--- config.mk ---
export PLATFORM = ihp-sg13g2
export DESIGN_NAME = mult_stage_1
export DESIGN_NICKNAME = d
export VERILOG_FILES = /design/src/rtl/mult_pkg.sv /design/src/rtl/mult_pipe_ctrl.sv /design/src/rtl/mult_stage_1.sv
export SDC_FILE = /design/constraint.sdc
export NUM_CORES = 1
export LEC_CHECK = 0
export BUFFER_PORTS_ARGS = -buffer_cell sg13g2_buf_1
export CAP_MARGIN = 0
export CORE_MARGIN = 35
export CORE_UTILIZATION = 54
export CTS_BUF_LIST = sg13g2_buf_16
export DETAILED_ROUTE_END_ITERATION = 10
export GPL_TIMING_DRIVEN = 0
export PLACE_DENSITY = 0.89
export SLEW_MARGIN = 10
export SYNTH_ARGS = -nofsm -noshare
export SYNTH_HDL_FRONTEND = slang
export SYNTH_SLANG_ARGS = --single-unit
--- constraint.sdc ---
create_clock -name clk -period 2.85 [get_ports clk]
set_input_delay 0.4275 -clock clk [delete_from_list [all_inputs] [get_ports clk]]
set_output_delay 0.4275 -clock clk [all_outputs]
set_load 0.01 [all_outputs]
--- src/rtl/mult_pkg.sv ---
// mult_pkg: shared constants, accumulate-op encodings and the stage-1
// payload struct for the multiplier back end (mult_stage_1).
package mult_pkg;

    localparam int PSUM_W     = 42;   // width of one weighted partial sum
    localparam int PSUM_N     = 4;    // partial sums; sum i has weight 2^(8*i)
    localparam int PSUM_SHIFT = 8;    // weight step between adjacent sums
    localparam int PROD_W     = 64;   // product width
    // One pair-sum: 42-bit sum plus a sum shifted by 8, plus the carry bit.
    localparam int PAIR_W     = PSUM_W + PSUM_SHIFT + 1;

    localparam logic [1:0] MULT_ACC_NONE = 2'b00;
    localparam logic [1:0] MULT_ACC_ADD  = 2'b01;
    localparam logic [1:0] MULT_ACC_SUB  = 2'b10;

    typedef struct packed {
        logic [PAIR_W-1:0] p01;
        logic [PAIR_W-1:0] p23;
        logic              neg;
        logic [1:0]        acc_op;
        logic [PROD_W-1:0] hilo;
    } s1_payload_t;

endpackage

--- src/rtl/mult_pipe_ctrl.sv ---
// mult_pipe_ctrl: valid/ready control for the two registered stages of
// mult_stage_1. Produces the per-stage load enables and handles flush.
//   clk, rst_n          clock, synchronous active-low reset
//   flush               drop everything in flight (and any offered input)
//   in_valid/in_ready   upstream handshake
//   out_valid/out_ready downstream handshake
//   s1_load/s2_load     data-register enables for S1 / S2
module mult_pipe_ctrl (
    input  logic clk,
    input  logic rst_n,
    input  logic flush,
    input  logic in_valid,
    output logic in_ready,
    output logic out_valid,
    input  logic out_ready,
    output logic s1_load,
    output logic s2_load
);

    logic [2:1] vld_pipe;   // [1] = S1 valid, [2] = S2 valid
    logic       advance1;
    logic       advance2;

    assign advance2  = ~vld_pipe[2] | out_ready;
    assign advance1  = ~vld_pipe[1] | advance2;
    assign in_ready  = advance1;
    assign out_valid = vld_pipe[2];

    // Data registers only move when a real operation lands in them; flush
    // leaves them untouched.
    assign s1_load = in_valid    & advance1 & ~flush;
    assign s2_load = vld_pipe[1] & advance2 & ~flush;

    always_ff @(posedge clk) begin
        if (!rst_n) begin
            vld_pipe <= '0;
        end else if (flush) begin
            vld_pipe <= '0;
        end else begin
            if (advance2) vld_pipe[2] <= vld_pipe[1];
            if (advance1) vld_pipe[1] <= in_valid;
        end
    end

endmodule

--- src/rtl/mult_stage_1.sv ---
// mult_stage_1: back end of the two-part integer multiplier. Reduces four
// 42-bit weighted partial sums to a 64-bit product over two registered
// stages and presents it as HI/LO.
//   clk, rst_n           clock, synchronous active-low reset
//   flush                discard in-flight operations
//   in_valid/in_ready    input handshake
//   in_psum[167:0]       partial sum i at [42*i+41:42*i], weight 2^(8*i)
//   in_negate            two's-complement the final product
//   out_valid/out_ready  output handshake
//   out_hi, out_lo       product[63:32], product[31:0]
// Optional: MULT_STAGE_1_ACCUM_EN adds in_acc_op[1:0] and in_hilo[63:0]
// for MADD/MSUB style accumulation (result = hilo +/- product).
module mult_stage_1
    import mult_pkg::*;
(
    input  logic         clk,
    input  logic         rst_n,
    input  logic         flush,
    input  logic         in_valid,
    output logic         in_ready,
    input  logic [167:0] in_psum,
    input  logic         in_negate,
    output logic         out_valid,
    input  logic         out_ready,
    output logic [31:0]  out_hi,
    output logic [31:0]  out_lo
`ifdef MULT_STAGE_1_ACCUM_EN
    ,
    input  logic [1:0]   in_acc_op,
    input  logic [63:0]  in_hilo
`endif
);

    logic              s1_load;
    logic              s2_load;
    logic [PSUM_W-1:0] psum [PSUM_N];
    s1_payload_t       s1_d;
    s1_payload_t       s1_q;
    logic [PROD_W-1:0] raw;
    logic [PROD_W-1:0] prod;
    logic [PROD_W-1:0] result;
    logic [PROD_W-1:0] s2_q;

    mult_pipe_ctrl u_ctrl (
        .clk       (clk),
        .rst_n     (rst_n),
        .flush     (flush),
        .in_valid  (in_valid),
        .in_ready  (in_ready),
        .out_valid (out_valid),
        .out_ready (out_ready),
        .s1_load   (s1_load),
        .s2_load   (s2_load)
    );

    for (genvar g = 0; g < PSUM_N; g++) begin : g_unpack
        assign psum[g] = in_psum[g*PSUM_W +: PSUM_W];
    end

    // S1: combine adjacent sums pairwise; each pair-sum is 51 bits wide.
    always_comb begin
        s1_d     = '0;
        s1_d.p01 = PAIR_W'(psum[0]) + (PAIR_W'(psum[1]) << PSUM_SHIFT);
        s1_d.p23 = PAIR_W'(psum[2]) + (PAIR_W'(psum[3]) << PSUM_SHIFT);
        s1_d.neg = in_negate;
`ifdef MULT_STAGE_1_ACCUM_EN
        s1_d.acc_op = in_acc_op;
        s1_d.hilo   = in_hilo;
`endif
    end

    always_ff @(posedge clk) begin
        if (!rst_n)       s1_q <= '0;
        else if (s1_load) s1_q <= s1_d;
    end

    // S2: final add; bits of p23 shifted past bit 63 are discarded.
    always_comb begin
        raw  = PROD_W'(s1_q.p01) + (PROD_W'(s1_q.p23) << (2*PSUM_SHIFT));
        prod = s1_q.neg ? (~raw + 64'd1) : raw;
    end

`ifdef MULT_STAGE_1_ACCUM_EN
    always_comb begin
        case (s1_q.acc_op)
            MULT_ACC_ADD: result = s1_q.hilo + prod;
            MULT_ACC_SUB: result = s1_q.hilo - prod;
            default:      result = prod;   // plain and reserved encoding
        endcase
    end
`else
    assign result = prod;
    // acc_op/hilo exist in the shared payload but are idle in this build.
    logic unused_acc;
    assign unused_acc = ^{s1_q.acc_op, s1_q.hilo};
`endif

    always_ff @(posedge clk) begin
        if (!rst_n)       s2_q <= '0;
        else if (s2_load) s2_q <= result;
    end

    assign out_hi = s2_q[63:32];
    assign out_lo = s2_q[31:0];

endmodule

# After elaboration in Yosys (flattened, before gate mapping)
# Index checks and enable logic that the tools add are counted.
dict set report totals {
  ff_bits 166
  input_bits 174
  out_inout_bits 66
  wordCells 23
}
dict set report classes {
  n_addsub 4
  n_mux 1
  n_bitwise 11
  n_reduce_logical 1
}
# operator count
set ops {}
lappend ops {{51-bit by 64-bit adder with 64-bit output} 1}
lappend ops {{64-bit by 1-bit adder with 64-bit output (second input constant)} 1}
lappend ops {{64-bit 2-to-1 mux} 1}
lappend ops {{64-bit inverter} 1}
lappend ops {{42-bit by 50-bit adder with 51-bit output} 1}
lappend ops {{42-bit by 48-bit adder with 48-bit output} 1}
lappend ops {{1-bit bitwise AND} 4}
lappend ops {{1-bit inverter} 4}
lappend ops {{1-bit OR} 2}
lappend ops {{2-bit OR reduction} 1}

# Logic depth before layout (Yosys ltp)
dict set report logic_depth {
  depth_word 5
  mapped_depth 23
  ltp_nobuf 14
}

# By module
# Synthesis repeated with hierarchy kept, for this count alone.
dict set report hier_totals {
  hier_cells 2184
  area_unflattened_um2 27555.9
}
# mod instances cells_each area_each_um2 seq_area_each_um2
set by_module_without_submodules {}
lappend by_module_without_submodules {mult_stage_1 1 2170 27354.5 8034.2}
lappend by_module_without_submodules {mult_pipe_ctrl 1 14 201.4 98.0}

# Worst setup path before layout
# OpenSTA, ideal clock, no wires.
dict set report synth_timing {
  path_kind {reg2reg}
  startpoint {register s1_q[118] (netlist bit)}
  endpoint {register s2_q[62]}
  setup_ps 135
  arrival_ps 2947
  required_time_ps 2715
  path_slack_ps -231
  stages_incl_launch_ff 20
  n_path_buf 5
  synth_period_minus_slack_ps 3081
  path_cell_list {dfrbpq_1 > buf_16 > or4_1 > buf_4 > nor3_2 > and3_1 > buf_8 > nand4_1 > nor4_2 > nand4_1 > or4_1 > buf_4 > nor4_2 > and4_2 > nand4_1 > buf_4 > nor4_2 > a21oi_2 > mux2_1 > nor4_2}
}
dict set report synth_between {
  elab_chain_cells 4
}
# element line_no
set synth_rtl {}
lappend synth_rtl {{from (decl)} mult_stage_1.sv:38} ;# s1_payload_t s1_q;
lappend synth_rtl {{from (signal assigned)} mult_stage_1.sv:73} ;# if (!rst_n) s1_q <= '0;
lappend synth_rtl {{from (signal assigned)} mult_stage_1.sv:74} ;# else if (s1_load) s1_q <= s1_d;
lappend synth_rtl {{51-bit by 64-bit adder with 64-bit output (*)} mult_stage_1.sv:79} ;# raw = PROD_W'(s1_q.p01) + (PROD_W'(s1_q.p23) << (2*PSUM_SHIFT));
lappend synth_rtl {{64-bit inverter} mult_stage_1.sv:80} ;# prod = s1_q.neg ? (~raw + 64'd1) : raw;
lappend synth_rtl {{64-bit by 1-bit adder with 64-bit output} mult_stage_1.sv:80}
lappend synth_rtl {{64-bit 2-to-1 mux (*)} mult_stage_1.sv:80}
lappend synth_rtl {{to (signal assigned)} mult_stage_1.sv:100} ;# else if (s2_load) s2_q <= result;
lappend synth_rtl {{to (decl)} mult_stage_1.sv:42} ;# logic [PROD_W-1:0] s2_q;
# Every way passes the cells marked *; elsewhere a longest branch is shown, timed or not.
# A chain may end at the register's enable or synchronous reset.

# Worst setup path in the final report
dict set report layout_timing {
  startpoint {register s1_q[67] (netlist bit)}
  endpoint {register s2_q[58]}
}
# The elaborated chain is that of the path after synthesis.

==> results.sh <==
export IMPL_syn_inst=2197
export IMPL_maxSlewHeadroom_pct=83.0
export IMPL_hold_slack_ns=0.292
export IMPL_placement_rows=59
export IMPL_synth_yosys_warnings=1
export IMPL_clockBufferDepth=3
export IMPL_worstSetupPathType="reg2reg"
export IMPL_wl_mm=87.3
export IMPL_layout_setup_ws_ns=-0.572
export IMPL_mostFrequentLayoutCells="buf_1, nand2_1, nor2_1, a21oi_1, xnor2_1"
export IMPL_cpPeakStageDelay_ns=0.29
export IMPL_syn_avg_cell_area_um2=12.6
export IMPL_first_pass_iters=5
export IMPL_cap_violations=0
export IMPL_hold_viol_final=0
export IMPL_pwr_share_seq_pct=40.0
export IMPL_power_leakage_nw=1270
export IMPL_reg2regPathDepth=21
export IMPL_grt_ovfl_total=0
export IMPL_clkTransAtPathRegs_ns=0.02
export IMPL_syn_area_um2=27700
export IMPL_final_area_um2=34200
export IMPL_drv_fanout=1
export IMPL_grt_pass1_vias=16600
export IMPL_diodes=0
export IMPL_h_tree_depth=5
export IMPL_fin_crit_ns=3.42
export IMPL_pwr_share_clk_pct=42.0
export IMPL_min_period_over_period_pct=120
export IMPL_fmax_ghz=0.292
export IMPL_placed_area_um2=30600
export IMPL_final_common_cell="buf_1"
export IMPL_viasPerCell=6.57
export IMPL_r2r_start="s1_q[67]"
export IMPL_fin_util_pct=67.9
export IMPL_drive_above_1_share_pct=7.02
export IMPL_slowest_stage="or4_1"
export IMPL_taps=0
export IMPL_grt_pass1_wl_mm=124
export IMPL_place_gp_congestion=0.539
export IMPL_path_cells="a22oi_1 -> buf_2 -> o21ai_1 -> buf_2 -> buf_1 -> a221oi_1 -> buf_2 -> buf_1 -> nor4_2 -> nor2_2 -> xnor2_1 -> or4_1 -> nor4_2 -> and4_2 -> and4_2 -> buf_1 -> buf_8 -> a21oi_2 -> a221oi_1 -> xnor2_1 -> a21oi_1"
export IMPL_cts_root_buf="buf_16"
export IMPL_ys_ff_latch=166
export IMPL_power_density_nw_per_um2=244
export IMPL_ioPinCount=240
export IMPL_worstHoldEndpoint="s1_q[70]"
export IMPL_setup_violations=30
export IMPL_synth_seq_area_share_pct=29.4
export IMPL_rr_endpoint="s2_q[58]"
export IMPL_ir_drop_mv=11.1
export IMPL_ff2ff_setup_slack_ns=-0.57
export IMPL_p_sw_share_pct=23.5
export IMPL_synth_cell_types=41
export IMPL_wl_per_cell_um=31.4
export IMPL_cts_hold_buf=0
export IMPL_coreArea_um2=50400
export IMPL_route_detailed_drc=0
export IMPL_p_int_mw=6.39
export IMPL_dr_first_iter_drc_count=1855
export IMPL_p_sw_mw=1.97
export IMPL_clock_skew_final_ns=0.0260
export IMPL_violations="max-fanout violations, negative setup slack"
export IMPL_portBuffers=165
export IMPL_cts_made_buffers=49
export IMPL_grt_max_degree=17
export IMPL_initial_core_util_pct=54.9
export IMPL_via_count=18300
export IMPL_end_kind="register"
export IMPL_path_buf_inv=7
export IMPL_area_delta_synth_final_pct=23.7
export IMPL_synth_main_ff_cell="dfrbpq_1"
export IMPL_start_kind="register"
export IMPL_final_nets=2948
export IMPL_crit_required_ns=3.01
export IMPL_finalMaxSlewViolations=0
export IMPL_pre_cts_ws_ns=-0.673
export IMPL_dp_hpwl_mm=61.3
export IMPL_rsz0062_at_grt="yes"
export IMPL_hp_class="in2reg"
export IMPL_dieArea_um2=87800
export IMPL_grt_total_usage_pct=12.1
export IMPL_antenna_found_initial=0
export IMPL_die_w_um=296
export IMPL_critPathArrivalTime_ns=3.58
export IMPL_cp_top_family="simple AND/OR/NAND/NOR gates"
export IMPL_postRouteAntennaNets=0
export IMPL_min_path_cells=3
export IMPL_die_h_um=296
export IMPL_clkSinkCount=166
export IMPL_clock_latency_ns=0.31
export IMPL_status="complete, but fails checks"
export IMPL_hold_start="in_psum[87]"
export IMPL_pwr_share_comb_pct=18.0
export IMPL_worst_slew_pin_slew_ns=0.426
export IMPL_crit_fanout=4
export IMPL_cts_tree="built"
## tightest hold or removal path, stage by stage
cell,delay (ns)
buf_1,0.05
nand2_1,0.03
a21oi_1,0.05
## cell usage after synthesis (12+ instances only)
cell	count	area share, %
a21o_1	40	1.8
dfrbpq_1	166	29
o21ai_1	147	4.8
nor4_1	24	0.94
a221oi_1	39	2.0
mux2_1	14	0.92
a21oi_1	211	6.9
nand2_1	284	7.5
or2_1	37	1.2
xor2_1	83	4.4
buf_1	256	6.7
inv_1	64	1.3
buf_4	12	0.63
nand3b_1	14	0.64
nand2b_1	37	1.2
a22oi_1	25	0.98
nand4_1	26	1.0
xnor2_1	180	9.4
nand3_1	75	2.5
nor2_1	216	5.7
nor3_1	83	2.7
and2_1	55	1.8
and3_1	22	1.0
nor2b_1	22	0.72
or3_1	18	0.83
## metal layers
| metal | wire length (um) | track usage (%) |
|---|---|---|
| Metal5 | 556 | 0 |
| Metal4 | 15600 | 4.65 |
| Metal3 | 32100 | 16.0 |
| Metal2 | 39100 | 29.8 |
## cells by family after synthesis
| logic type | count (synthesis) | synth area share, % |
|---|---|---|
| muxes | 15 | 0.991 |
| AOI/OAI and AO/OA | 463 | 16.7 |
| DFF | 166 | 29.4 |
| and+or+nand+nor | 939 | 29.2 |
| other | 1 | 0.0262 |
| buffers and inverters | 350 | 9.91 |
| xor gates and xnor gates | 263 | 13.8 |
## final cells by class
| cell class | instances | area, um^2 |
|---|---|---|
| tie cells | 166 | 1200 |
| clock inverters | 7 | 38.1 |
| multi-input cells | 1680 | 17100 |
| fillers | 2284 | 16200 |
| flip-flops and latches | 166 | 8140 |
| repair buffers | 384 | 2970 |
| inverters | 64 | 348 |
| clock buffers | 49 | 2220 |
| plain buffers | 263 | 2200 |
## flip-flops by register name (all words and copies together), names as in the netlist
name and count:
s1_q 100, s2_q 64, u_ctrl.vld_pipe 2
## through the flow
step / power, mW / setup TNS (ns) / std cells
2_1_floorplan: 4.33 / -0.843 / 2362
3_3_place_gp: 4.61 / -10.06 / 2527
3_5_place_dp: 4.70 / -14.02 / 2606
4_1_cts: 8.20 / -2.31 / 2758
5_1_grt: 8.58 / -13.65 / 2779
6_report: 8.36 / -10.31 / 2779
## what timing repair did
action,in CTS,in global routing
setup buffers,117,43
gates resized for setup,50,57
pin swaps,47,75
endpoints found under the setup margin,37,57
cloned,0,0
## power groups by stage
stage               Sequential, mW  Clock (mW)  Combinational [mW]
finish                        3.34        3.51                1.51
global route                  3.35        3.60                1.63
CTS                           3.34        3.45                1.40
detailed placement            3.35           0                1.34
global placement              3.35           0                1.26
floorplan                     3.35           0               0.984
## how the worst max path moves through the flow
| stage | depth (start not counted) | to | start |
|---|---|---|---|
| 2_1_floorplan | 19 | s2_q[62] | s1_q[118] |
| 3_3_place_gp | 20 | s2_q[60] | s1_q[118] |
| 3_5_place_dp | 22 | s2_q[61] | s1_q[85] |
| 4_1_cts | 20 | s2_q[60] | s1_q[134] |
| 5_1_grt | 27 | s2_q[58] | s1_q[68] |
| 6_report | 21 | s2_q[58] | s1_q[67] |
(Power assumes the default switching activity.)
